<file path="config.mk">
export PLATFORM = ihp-sg13g2
export DESIGN_NAME = pixel_sink
export DESIGN_NICKNAME = d
export VERILOG_FILES = /design/src/rtl/pixel_sink.sv
export SDC_FILE = /design/constraint.sdc
export NUM_CORES = 1
export LEC_CHECK = 0
export ABC_AREA = 0
export BUFFER_PORTS_ARGS = -buffer_cell sg13g2_buf_2
export CAP_MARGIN = 30
export CORE_UTILIZATION = 49
export CTS_CLUSTER_SIZE = 6
export DETAILED_ROUTE_END_ITERATION = 10
export PLACE_DENSITY = 0.74
export SLEW_MARGIN = 5
export SYNTH_ARGS = -nofsm -noshare
export SYNTH_HDL_FRONTEND = slang
export SYNTH_SLANG_ARGS = --single-unit
</file>
<file path="constraint.sdc">
create_clock -name clk -period 1.9 [get_ports clk]
set_input_delay 0.19 -clock clk [delete_from_list [all_inputs] [get_ports clk]]
set_output_delay 0.19 -clock clk [all_outputs]
set_load 0.02 [all_outputs]
</file>
<file path="src/rtl/pixel_sink.sv">
// Pixel write sink: FIFO-buffered, clipped x/y -> linear framebuffer writes with memory stall.
// Define FB_CLEAR_EN to compile in the full-screen clear engine (CLEAR state, sweep counter).
module pixel_sink #(
  parameter int DEPTH  = 16,
  parameter int WIDTH  = 160,
  parameter int HEIGHT = 120,
  parameter int ADDR_W = 15
) (
  input  logic              clk,
  input  logic              reset,
  input  logic              writeEn,
  input  logic [9:0]        x,
  input  logic [9:0]        y,
  input  logic [2:0]        colour,
  output logic              ready,
  input  logic              clear,
  input  logic [2:0]        clear_colour,
  input  logic              mem_stall,
  output logic [ADDR_W-1:0] mem_addr,
  output logic [2:0]        mem_data,
  output logic              mem_wren,
  output logic              busy,
  output logic [7:0]        drop_count,
  output logic              state_dbg
);

  localparam int PTR_W = $clog2(DEPTH);
  localparam int CW    = PTR_W + 1;
  localparam int TOTAL = WIDTH * HEIGHT;
  localparam int CNT_W = $clog2(TOTAL + 1);

  typedef enum logic {ST_NORMAL = 1'b0, ST_CLEAR = 1'b1} state_t;

  // Handshakes: a pixel is taken on a rising edge when writeEn & ready and it lies on screen;
  // a memory write completes on a rising edge when mem_wren & !mem_stall.
  logic [ADDR_W+2:0] fifo_mem_q [DEPTH];
  logic [PTR_W-1:0]  wr_ptr_q, rd_ptr_q;
  logic [CW-1:0]     count_q, count_d;
  logic [7:0]        drop_q;
  logic [ADDR_W-1:0] mem_addr_q, pix_addr, head_addr;
  logic [2:0]        mem_data_q, head_col;
  logic              mem_wren_q;
  state_t            state_q;

  logic full, empty, in_range, push, pop, drop;
  logic out_free, clear_go, clear_done, draining, clear_busy;

  assign full     = (count_q == CW'(DEPTH));
  assign empty    = (count_q == '0);
  assign in_range = (32'(x) < WIDTH) && (32'(y) < HEIGHT);
  assign pix_addr = ADDR_W'(32'(y) * WIDTH + 32'(x));
  assign push     = writeEn && in_range && !full;
  assign drop     = writeEn && (!in_range || full);
  assign {head_addr, head_col} = fifo_mem_q[rd_ptr_q];

  assign out_free = !(mem_wren_q && mem_stall);

`ifdef FB_CLEAR_EN
  logic             clear_pend_q;
  logic [2:0]       clr_col_q;
  logic [CNT_W-1:0] cnt_q;

  assign clear_go   = (state_q == ST_NORMAL) && out_free && (clear || clear_pend_q);
  assign clear_done = (state_q == ST_CLEAR) && (cnt_q == CNT_W'(TOTAL));
  assign clear_busy = (state_q == ST_CLEAR) || clear_pend_q;
`else
  logic unused_clear;
  assign unused_clear = ^{clear, clear_colour};
  assign clear_go     = 1'b0;
  assign clear_done   = 1'b0;
  assign clear_busy   = 1'b0;
`endif

  // The FIFO feeds the output register only in NORMAL, or on the very edge the sweep finishes.
  assign draining = out_free && !clear_go && ((state_q == ST_NORMAL) || clear_done);
  assign pop      = draining && !empty;
  assign count_d  = count_q + CW'(push) - CW'(pop);

  always_ff @(posedge clk) begin
    if (push) fifo_mem_q[wr_ptr_q] <= {pix_addr, colour};
  end

  always_ff @(posedge clk or posedge reset) begin
    if (reset) begin
      wr_ptr_q <= '0;
      rd_ptr_q <= '0;
      count_q  <= '0;
      drop_q   <= '0;
    end else begin
      if (push) wr_ptr_q <= wr_ptr_q + PTR_W'(1);
      if (pop)  rd_ptr_q <= rd_ptr_q + PTR_W'(1);
      count_q <= count_d;
      if (drop && (drop_q != 8'hFF)) drop_q <= drop_q + 8'd1;
    end
  end

  always_ff @(posedge clk or posedge reset) begin
    if (reset) begin
      state_q    <= ST_NORMAL;
      mem_addr_q <= '0;
      mem_data_q <= '0;
      mem_wren_q <= 1'b0;
`ifdef FB_CLEAR_EN
      clear_pend_q <= 1'b0;
      clr_col_q    <= '0;
      cnt_q        <= '0;
`endif
    end else begin
      if (draining) begin
        if (!empty) begin
          mem_addr_q <= head_addr;
          mem_data_q <= head_col;
          mem_wren_q <= 1'b1;
        end else begin
          mem_wren_q <= 1'b0;
        end
      end
`ifdef FB_CLEAR_EN
      if (state_q == ST_NORMAL) begin
        if (clear_go) begin
          // First sweep write (address 0) is loaded on the accepting edge.
          state_q      <= ST_CLEAR;
          clear_pend_q <= 1'b0;
          clr_col_q    <= clear_pend_q ? clr_col_q : clear_colour;
          mem_addr_q   <= '0;
          mem_data_q   <= clear_pend_q ? clr_col_q : clear_colour;
          mem_wren_q   <= 1'b1;
          cnt_q        <= CNT_W'(1);
        end else if (clear && !clear_pend_q) begin
          clear_pend_q <= 1'b1;
          clr_col_q    <= clear_colour;
        end
      end else if (out_free) begin
        if (clear_done) begin
          state_q <= ST_NORMAL;
        end else begin
          mem_addr_q <= ADDR_W'(cnt_q);
          mem_data_q <= clr_col_q;
          mem_wren_q <= 1'b1;
          cnt_q      <= cnt_q + CNT_W'(1);
        end
      end
`endif
    end
  end

  assign ready      = !full;
  assign mem_addr   = mem_addr_q;
  assign mem_data   = mem_data_q;
  assign mem_wren   = mem_wren_q;
  assign busy       = !empty || mem_wren_q || clear_busy;
  assign drop_count = drop_q;
  assign state_dbg  = (state_q == ST_CLEAR);

endmodule
</file>
=== Word-level counts from Yosys, hierarchy flattened ===
Memory sizes are Yosys's and may differ from the RTL's. A register that Yosys moved wholly into a read port is not among the register bits.
Cells that the tools add are included.

* Reduce and logical (&&, ||, !) cells: 15
* Muxes and demuxes: 3
* Magnitude comparators: 2
* Bitwise gates (word level): 2
* Multiply operators: 1
* Equality and inequality tests: 2
* Add/sub/neg operators: 6

{| class="wikitable"
|+ Operators by type and width
! cell !! count
|-
| $add A15 B10 Y15 || 1
|-
| $lt A10 B7 Y1 const B || 1
|-
| $lt A10 B8 Y1 const B || 1
|-
| $mul A10 B3 Y10 const B || 1
|-
| $add A4 B1 Y4 const B || 2
|-
| $add A8 B1 Y8 const B || 1
|-
| $ne A8 B8 Y1 const B || 1
|-
| $logic_and A1 B1 Y1 || 7
|-
| $add A5 B1 Y5 || 1
|-
| $eq A5 B5 Y1 const B || 1
|-
| $logic_not A5 Y1 || 1
|-
| $sub A5 B1 Y5 || 1
|-
| $logic_not A1 Y1 || 4
|-
| $mux W1 || 3
|-
| $logic_or A1 B1 Y1 || 2
|-
| $not A1 Y1 || 2
|-
| $reduce_and A2 Y1 || 1
|}

* Memories: 1
* Bits in registers: 22
* Word-level logic and storage cells: 37
* Output and inout port bits: 30
* RAM bits: 288
* Input port bits: 31

{| class="wikitable"
|+ Memories
! memory !! words !! width !! rd ports !! clocked after Yosys merged registers in !! wr ports !! line !! RTL
|-
| fifo_mem_q || 16 || 18 || 1 || 1 || 1 || 36 || <nowiki>logic [ADDR_W+2:0] fifo_mem_q [DEPTH];</nowiki>
|}

=== Longest topological paths before layout ===
Gate-level depths: netlist of run 1.

* Depth after elaboration: 6
* Mapped depth: 12
* Depth with buffers taken out: 8

=== Worst setup path before layout of run 1 ===
OpenSTA, ideal clock, no wires.

* Kind: input to register
* Start: input y[1]
* End: memory fifo_mem_q[13][17] in the netlist's numbering
* Data required time: 1.773 ns
* Stages on the path: 11
* Buffers on the path: 3
* Library setup time: 0.127 ns
* Path slack: 0.214 ns
* Data arrival time: 1.560 ns
* Cell sequence: buf_16 > buf_8 > o21ai_1 > a21o_1 > o21ai_1 > xnor2_1 > a221oi_1 > nand4_1 > xnor2_1 > buf_8 > o21ai_1

* Cells in the longest elaborated chain, start to end: 6
* Elaborated cells on any way between the ends: 8
* Those cells by class: add/sub (1); mul (1); order compare (1); mux (2); reduce/logical (3)

{| class="wikitable"
|+ Ends and longest elaborated chain
! item !! line !! RTL
|-
| start: declaration || 13 || <nowiki>input logic [9:0] y,</nowiki>
|-
| parallel branches: the longest is 6 deep, another holds $add A15 B10 Y15 || - ||
|-
| end: declaration || 36 ||
|}

Parallel ways; which one is timed is not known.

=== Worst setup path after layout of run 1 ===
* Start: register count_q[1]
* End: memory fifo_mem_q[12][15] in the netlist's numbering

* Cells in the longest elaborated chain, start to end: 5

{| class="wikitable"
|+ Ends and longest elaborated chain
! item !! line !! RTL
|-
| start: declaration || 38 || <nowiki>logic [CW-1:0] count_q, count_d;</nowiki>
|-
| start signal: assignment || 92 || <nowiki>count_q <= count_d;</nowiki>
|-
| $eq A5 B5 Y1 || 48 || <nowiki>assign full = (count_q == CW'(DEPTH));</nowiki>
|-
| $logic_not A1 Y1 || 52 || <nowiki>assign push = writeEn && in_range && !full;</nowiki>
|-
| $logic_and A1 B1 Y1 || 52 ||
|-
| $mux W1 || 80 || <nowiki>if (push) fifo_mem_q[wr_ptr_q] <= {pix_addr, colour};</nowiki>
|-
| $mux W1 (not written as such) || 80 ||
|}

Every way passes these cells.

==> flow_summary.toml, run 1 <==
[power]
p_leak_nw = 1671
vdd_drop_max_v = 0.007234
powerDensity_mw_per_mm2 = 602.0
total_power_mw = 20.71

[die]
die_y_um = 276.0
dieArea_mm2 = 0.07615
dieWidth_um = 276.0
start_util_pct = 49.68
rows = 63
n_tap_cell = 0
core_area_mm2 = 0.05727
io_pins = 61

[finish]
drive_above_1_share_pct = 10.66
area_growth_pct = 20.90
stdcell_area_mm2 = 0.03439
diodes = 0
finalNetCount = 1766

[critical_path]
reg2reg_setup_slack_ns = 0.20
worstPathRequired_ns = 2.09
arrival_ns = 1.89
startpoint_type = "flip-flop"
criticalPathCategory = "reg2reg"
end_kind = "flip-flop"
crit_fanout = 8

[drt]
dr.pass1.iters = 4
drt_iter0_drc = 508
drt_wl_total_um = 50710
routedWlPerCell_um = 29.23
drc = 0
routed_via_density = 6.014
vias = 10430
postRouteAntennaNets = 0

[synth]
synth_area_leaders = "dfrbpq_1 56%, mux4_1 12%, mux2_1 9.4%"
synth_compound_area_share_pct = 6.683
synth_common_cells = "328 x dfrbpq_1, 201 x nand2_1, 178 x o21ai_1"
synthCells = 1256
synth.largest_area_cell = "dfrbpq_1"
synth_top_area_share_pct = 56.48
synth_cell_types = 38
ys.flop_type = "dfrbpq_1"
synth_xor_area_share_pct = 2.245
ys_warn_count = 1
ys_ff_latch = 328
seq_area_frac_synth_pct = 56.48
syn_area_mm2 = 0.02845
syn_avg_cell_area_um2 = 22.65
synth_comb_area_leader = "multiplexers"
synth.most_common_cell = "dfrbpq_1"
synth.area.mux_share_pct = 21.50
yosys.area_share.simple_pct = 8.751

[cts]
cts_hold_buf = 0
root_buffer = "buf_8"
cts_tree = "done"
htreeDepth = 3
cts_buffers = 64
insertion_delay_ns = 0.34
clockBufferDepth = 3
clk_pin_slew_ns = 0.02
cts_sinks = 328

[global_route]
antenna_found_initial = 0
grt_max_degree = 9
grt_pass1_wl_um = 77620
overflow = 0
track_usage_pct = 8.654
grt_pass1_vias = 11010

[status]
status = "complete, no violations"

[timing]
slew_viol_final = 0
drv_fanout = 0
worst_pin_slew_ns = 0.5094
skew_ns = 0.01463
timing_hold_violations_final = 0
period_share_pct = 89.39
setup_viol = 0
slew_headroom_pct = 79.68
rsz0062_at_grt = "false"
fmax_mhz = 588.8
fin_crit_ns = 1.698

[placement]
placed_area_mm2 = 0.03158
hpwl_um = 38000
io_buffers = 55
place.gp.congestion = 0.4739

[job]
cap_violations = 0

[min_path]
hp-class = "in2reg"
==> worst max-delay path, cell delays in order, from the launching register on <==
cell	delay, ns
dfrbpq_1	0.23
nor4_1	0.08
nand2_1	0.08
and4_1	0.26
inv_1	0.10
nor3_1	0.24
nand3_1	0.16
buf_4	0.13
buf_2	0.14
nand2_1	0.07
o21ai_1	0.05
==> metal layers <==
layer | vias to the layer above | wire length [µm] | track usage, %
Metal2 | 4809 | 28460 | 22.33
Metal4 | 0 | 868 | 0
Metal3 | 145 | 21380 | 13.21
Metal5 | - | 0 | 0
Metal1 | 5480 | - | -
==> path summary, 6_finish.rpt <==
path	from	end	cells after the start
setup / recovery	count_q[1]	fifo_mem_q[12][15]	10
hold / removal	colour[2]	fifo_mem_q[15][2]	2
setup reg to reg	count_q[1]	fifo_mem_q[12][15]	10
hold reg to reg	fifo_mem_q[9][8]	fifo_mem_q[9][8]	2
max in group asynchronous	reset	mem_addr[7]	3
min in group asynchronous	reset	mem_data[0]	3
==> final cells by class <==
cell class	instances	area, µm²
clock buffers	65	2752
multi-input cells	792	11160
repair buffers	250	2257
clock inverters	1	7.258
tie cells	289	2097
fillers	2722	22870
flip-flops and latches	328	16070
inverters	10	54.43
==> logic make-up (layout without fill, tap and decap cells) <==
group	count (synthesis)	in the layout
compound gates	204	204
xor+xnor	44	44
buf+inv	134	326
flops	328	328
mux	238	238
other cells	2	289
simple gates	306	306
==> stage by stage <==
| stage | util, % | TNS [ns] | hold slack (ns) | std cells | setup WS [ns] |
|---|---|---|---|---|---|
| finish | 60.06 | 0 | 0.06136 | 1735 | 0.2016 |
| global route | 60.06 | 0 | 0.02267 | 1735 | 0.01592 |
| detailed placement | 55.14 | -0.6855 | 0.2763 | 1666 | -0.04397 |
| global placement | 55.14 | -0.1735 | 0.2707 | 1666 | -0.02713 |
| CTS | 59.96 | 0 | 0.02958 | 1732 | 0.1495 |
| floorplan | - | 0 | 0.2622 | 1543 | 0.2137 |
==> registers in the layout (all words and copies together), names as in the netlist <==
signal      flops
mem_data        3
wr_ptr_q        4
mem_wren        1
mem_addr       15
rd_ptr_q        4
count_q         5
drop_count      8
fifo_mem_q    288
==> where the power goes <==
group          switching, mW  internal (mW)  total [mW]
clock network           2.15           4.59        6.74
registers              0.250           9.80        10.1
logic                   1.41           2.50        3.91
==> cell usage in the layout (no fill, tap or decap), types with 10 or more instances in the layout <==
cell type | synthesis | layout
dfrbpq_1 | 328 | 328
tiehi | 1 | 288
nand2_1 | 201 | 198
o21ai_1 | 178 | 178
mux2_1 | 147 | 147
buf_1 | 84 | 139
mux4_1 | 90 | 90
buf_2 | 22 | 85
buf_16 | 1 | 56
xnor2_1 | 30 | 30
buf_8 | 7 | 20
nor2b_1 | 18 | 18
nand3_1 | 18 | 18
buf_4 | 10 | 15
xor2_1 | 14 | 14
and2_1 | 12 | 12
nor2_1 | 12 | 12
a21oi_1 | 11 | 11
inv_1 | 10 | 10
==> timing repair <==
| item | 4_1_cts | 5_1_grt |
|---|---|---|
| setup buffers | 0 | 3 |
| gates resized for setup | 0 | 3 |
| endpoints found under the setup margin | 0 | 14 |
(Power assumes the default switching activity.)
==> run 2: changes to the inputs <==
--- a/config.mk
+++ b/config.mk
@@ -8,10 +8,10 @@
 export ABC_AREA = 0
 export BUFFER_PORTS_ARGS = -buffer_cell sg13g2_buf_2
 export CAP_MARGIN = 30
-export CORE_UTILIZATION = 49
+export CORE_UTILIZATION = 50
 export CTS_CLUSTER_SIZE = 6
 export DETAILED_ROUTE_END_ITERATION = 10
-export PLACE_DENSITY = 0.74
+export PLACE_DENSITY = 0.75
 export SLEW_MARGIN = 5
 export SYNTH_ARGS = -nofsm -noshare
 export SYNTH_HDL_FRONTEND = slang
==> constraint.sdc (replaced) <==
create_clock -name clk -period 1.8 [get_ports clk]
set_input_delay 0.18 -clock clk [delete_from_list [all_inputs] [get_ports clk]]
set_output_delay 0.18 -clock clk [all_outputs]
set_load 0.02 [all_outputs]
==> flow_summary.toml, run 2 (same netlist as run 1, synthesis figures left out) <==
[global_route]
grt_max_degree = 9
grt_pass1_vias = 11080
antenna_found_initial = 0
overflow = 0
track_usage_pct = 8.935
grt_pass1_wl_um = 78780

[critical_path]
worstPathCellList = "nor4_2 > nand2_1 > and4_1 > nand2_1 > nor2_2 > nand3_1 > buf_2 > buf_2 > nand2_1 > o21ai_1"
crit_start = "count_q[1]"
reg2reg_depth = 10
critPathSlowestCell = "dfrbpq_1"
criticalPathCategory = "reg2reg"
end_kind = "flip-flop"
worstSetupEndpoint = "fifo_mem_q[13][10]"
crit_fanout = 8
reg2reg_setup_slack_ns = 0.14
arrival_ns = 1.87
r2r-end = "fifo_mem_q[13][10]"
reg2reg_from = "count_q[1]"
worst-path-buf-inv = 2
worstPathRequired_ns = 2.00
worst_path_dominant_cell_family = "simple AND/OR/NAND/NOR gates"
crit_path_frequent_cell = "nand2_1"
cp.depth = 10
startpoint_type = "flip-flop"
critPathMaxStageDelay_ns = 0.25

[finish]
stdcell_area_mm2 = 0.03458
instances_no_fill = 1738
largest_register_ffs = 288
diodes = 0
final_cell_mix = "328 x dfrbpq_1, 288 x tiehi, 199 x nand2_1, 178 x o21ai_1, 147 x mux2_1"
regMostFlops = "fifo_mem_q"
layout_commonest_cell = "dfrbpq_1"
area_growth_pct = 21.57
drive_above_1_share_pct = 12.08
finalNetCount = 1769

[die]
die_y_um = 273.5
dieArea_mm2 = 0.07482
rows = 62
start_util_pct = 50.99
io_pins = 61
core_area_mm2 = 0.05580
n_tap_cell = 0
dieWidth_um = 273.5

[cts]
clockBufferDepth = 3
insertion_delay_ns = 0.33
root_buffer = "buf_8"
cts_tree = "done"
cts_hold_buf = 0
cts_sinks = 328
clk_pin_slew_ns = 0.02
htreeDepth = 3
cts_buffers = 64
postCtsSetupBuffers = 0

[timing]
worst_pin_slew_ns = 0.3995
slew_headroom_pct = 84.07
timing_hold_violations_final = 0
setup_viol = 0
fmax_mhz = 600.7
fin_crit_ns = 1.665
slew_viol_final = 0
period_share_pct = 92.48
drv_fanout = 0
skew_ns = 0.01058

[power]
p_leak_nw = 1568
vdd_drop_max_v = 0.01003
powerDensity_mw_per_mm2 = 632.9

[job]
cap_violations = 0

[drt]
wl_metal4_um = 799
wl_metal2_um = 28580
routedWlPerCell_um = 29.20
drt_iter0_drc = 430
drc = 0
vias = 10460
postRouteAntennaNets = 0
wl_metal3_um = 21360
dr.pass1.iters = 5
routed_via_density = 6.019
drt_wl_total_um = 50740
highest_layer = "Metal5"

[placement]
placed_area_mm2 = 0.03181
hpwl_um = 37660
place.gp.congestion = 0.4611
io_buffers = 55
dp.cells = 1672

[min_path]
hp-class = "in2reg"

[status]
status = "complete, no violations"
## run 2: cell count changes in the layout (fill, tap and decap cells not counted), sizes merged
cell  previous run  this run
buf            315       318
## run 2: repair_timing
action	CTS	global route
gates resized for setup	0	3
setup endpoints to repair	0	20
endpoints found under the hold margin	0	0
## run 2: final cells by class
cell class	count	area [µm²]
Sequential cell	328	16070
Tie cell	289	2097
Clock buffer	65	2752
Inverter	10	54.43
Timing Repair Buffer	253	2440
Clock inverter	1	7.258
Multi-Input combinational cell	792	11160
Fill cell	2634	21210
## run 2: worst register-to-register path: cells and delay by family (launching register included)
family,cells,stage delay [ns]
buffers and inverters,2,0.30
and+or+nand+nor,7,0.94
AOI/OAI and AO/OA,1,0.06
DFF,1,0.25
## run 2: how the worst min path moves through the flow
stage | from | endpoint | slack, ns | cells after the start
floorplan | fifo_mem_q[13][10] | fifo_mem_q[13][10] | 0.26 | 2
global placement | fifo_mem_q[10][16] | fifo_mem_q[10][16] | 0.27 | 2
detailed placement | fifo_mem_q[1][11] | fifo_mem_q[1][11] | 0.28 | 2
CTS | mem_stall | mem_wren | 0.02 | 3
global route | x[4] | fifo_mem_q[8][7] | 0.02 | 2
finish | mem_stall | mem_wren | 0.05 | 3
## run 2: per-layer routing
metal | vias to the layer above | global-route usage (%)
Metal2 | 4827 | 22.85
Metal4 | 3 | 0.02872
Metal1 | 5478 | -
Metal3 | 153 | 13.74
Metal5 | - | 0
## run 2: metrics by stage
stage	hold slack (ns)	utilization [%]	setup slack (ns)	TNS (ns)	total power [mW]
2_1_floorplan	0.2622	-	0.1237	0	13.99
3_3_place_gp	0.2709	57.00	-0.02561	-0.2457	14.80
3_5_place_dp	0.2765	57.00	-0.08139	-1.324	14.83
4_1_cts	0.01534	61.95	0.07949	0	21.92
5_1_grt	0.01757	61.98	-0.01452	-0.02924	22.41
6_report	0.05163	61.98	0.1353	0	21.89
## run 2: report_power, final
group	internal [mW]	switching, mW	total [mW]
clock	4.85	2.26	7.11
sequential	10.3	0.268	10.6
combinational	2.67	1.49	4.16
total	17.9	4.02	21.9
==> run 3: changes to the inputs <==
--- a/config.mk
+++ b/config.mk
@@ -8,6 +8,7 @@
 export ABC_AREA = 0
 export BUFFER_PORTS_ARGS = -buffer_cell sg13g2_buf_2
 export CAP_MARGIN = 30
+export CORE_ASPECT_RATIO = 1.25
 export CORE_UTILIZATION = 50
 export CTS_CLUSTER_SIZE = 6
 export DETAILED_ROUTE_END_ITERATION = 10
==> constraint.sdc (replaced) <==
create_clock -name clk -period 1.8 [get_ports clk]
set_input_delay 0.18 -clock clk [delete_from_list [all_inputs] [get_ports clk]]
set_output_delay 0.18 -clock clk [all_outputs]
set_load 0.005 [all_outputs]
==> flow_summary.toml, run 3 (same netlist as run 1, synthesis figures left out) <==
[status]
status = "complete, no violations"

[die]
rows = 70
dieWidth_um = 248.3
die_y_um = 301.7
core_area_mm2 = 0.05626
start_util_pct = 50.56
dieArea_mm2 = 0.07492
io_pins = 61
n_tap_cell = 0

[power]
total_power_mw = 21.86
p_leak_nw = 1593
powerDensity_mw_per_mm2 = 629.3
vdd_drop_max_v = 0.01578

[global_route]
grt_pass1_vias = 11120
grt_max_degree = 9
track_usage_pct = 9.232
grt_pass1_wl_um = 80180
antenna_found_initial = 0
overflow = 0

[critical_path]
worstPathRequired_ns = 2.01
end_kind = "flip-flop"
crit_start = "count_q[1]"
r2r-end = "fifo_mem_q[15][1]"
startpoint_type = "flip-flop"
worstSetupEndpoint = "fifo_mem_q[15][1]"
arrival_ns = 1.88
reg2reg_setup_slack_ns = 0.13
reg2reg_from = "count_q[1]"
reg2reg_depth = 7
criticalPathCategory = "reg2reg"
crit_fanout = 6

[finish]
final_cell_mix = "328 x dfrbpq_1, 288 x tiehi, 201 x nand2_1, 178 x o21ai_1, 147 x mux2_1"
finalNetCount = 1787
stdcell_area_mm2 = 0.03474
area_growth_pct = 22.13
diodes = 0
layout_commonest_cell = "dfrbpq_1"
regMostFlops = "fifo_mem_q"
post-route-util_pct = 61.75
largest_register_ffs = 288
drive_above_1_share_pct = 12.64
instances_no_fill = 1756

[cts]
clk_pin_slew_ns = 0.02
clockBufferDepth = 3
root_buffer = "buf_8"
cts_tree = "done"
htreeDepth = 3
cts_buffers = 64
insertion_delay_ns = 0.34
cts_sinks = 328

[drt]
drt_iter0_drc = 541
postRouteAntennaNets = 0
routed_via_density = 6.009
routedWlPerCell_um = 29.78
vias = 10550
drc = 0
drt_wl_total_um = 52300
dr.pass1.iters = 4

[placement]
place.gp.congestion = 0.4685
io_buffers = 55
hpwl_um = 39330
dp.cells = 1687
placed_area_mm2 = 0.03194

[timing]
slew_viol_final = 0
fmax_mhz = 598.8
skew_ns = 0.007036
timing_hold_violations_final = 0
period_share_pct = 92.78
drv_fanout = 0
setup_viol = 0
worst_pin_slew_ns = 0.3785
slew_headroom_pct = 84.90
fin_crit_ns = 1.670
rsz0062_at_grt = "true"

[job]
cap_violations = 0

[min_path]
hp-class = "in2reg"
-- run 3: cell count changes in the layout (fill, tap and decap cells not counted), sizes merged --
cell	before	now
buf	318	336
-- run 3: cell type report --
cell class              instances  area [µm²]
inverters                      10       54.43
clock inverters                 1       7.258
tie cells                     289        2097
multi-input cells             792       11160
flip-flops and latches        328       16070
clock buffers                  65        2752
repair buffers                271        2604
fillers                      2643       21520
-- run 3: how the worst min path moves through the flow --
stage | start | end | slack, ns | cells after the start
CTS | mem_stall | mem_wren | 0.02 | 3
floorplan | fifo_mem_q[13][10] | fifo_mem_q[13][10] | 0.26 | 2
detailed placement | fifo_mem_q[0][11] | fifo_mem_q[0][11] | 0.28 | 2
global placement | fifo_mem_q[3][12] | fifo_mem_q[3][12] | 0.27 | 2
global route | x[3] | fifo_mem_q[15][6] | 0.02 | 2
finish | mem_stall | mem_wren | 0.05 | 3
-- run 3: critical path, stage by stage (launching register included) --
cell,delay [ns]
dfrbpq_1,0.25
nor4_2,0.08
nand2_1,0.08
and4_2,0.24
and3_1,0.24
nand3_1,0.28
buf_2,0.21
mux2_1,0.17
-- run 3: routing by layer --
layer | GRT usage [%] | wire length [µm] | vias to the layer above
Metal5 | 0 | 0 | -
Metal4 | 0.2629 | 1079 | 0
Metal3 | 13.00 | 20620 | 162
Metal2 | 25.01 | 30600 | 4856
Metal1 | - | - | 5533
-- run 3: what timing repair did --
item / 4_1_cts / 5_1_grt
setup endpoints to repair: 0 / 56
gates resized for setup: 0 / 2
setup buffers: 0 / 3
hold buffers: 0 / 0
-- run 3: power breakdown --
part	switching, mW	internal [mW]	total (mW)
Combinational	1.49	2.65	4.15
Sequential	0.235	10.3	10.6
Clock	2.29	4.85	7.13
Total	4.01	17.8	21.9
-- run 3: metrics by stage --
step           worst slack, ns  hold WS (ns)  TNS [ns]
3_5_place_dp           -0.1057        0.2765    -2.854
5_1_grt               -0.01716       0.01859  -0.03606
2_1_floorplan           0.1237        0.2622         0
3_3_place_gp          -0.08257        0.2710    -1.545
4_1_cts                0.05676       0.01598         0
6_report                0.1300       0.04616         0
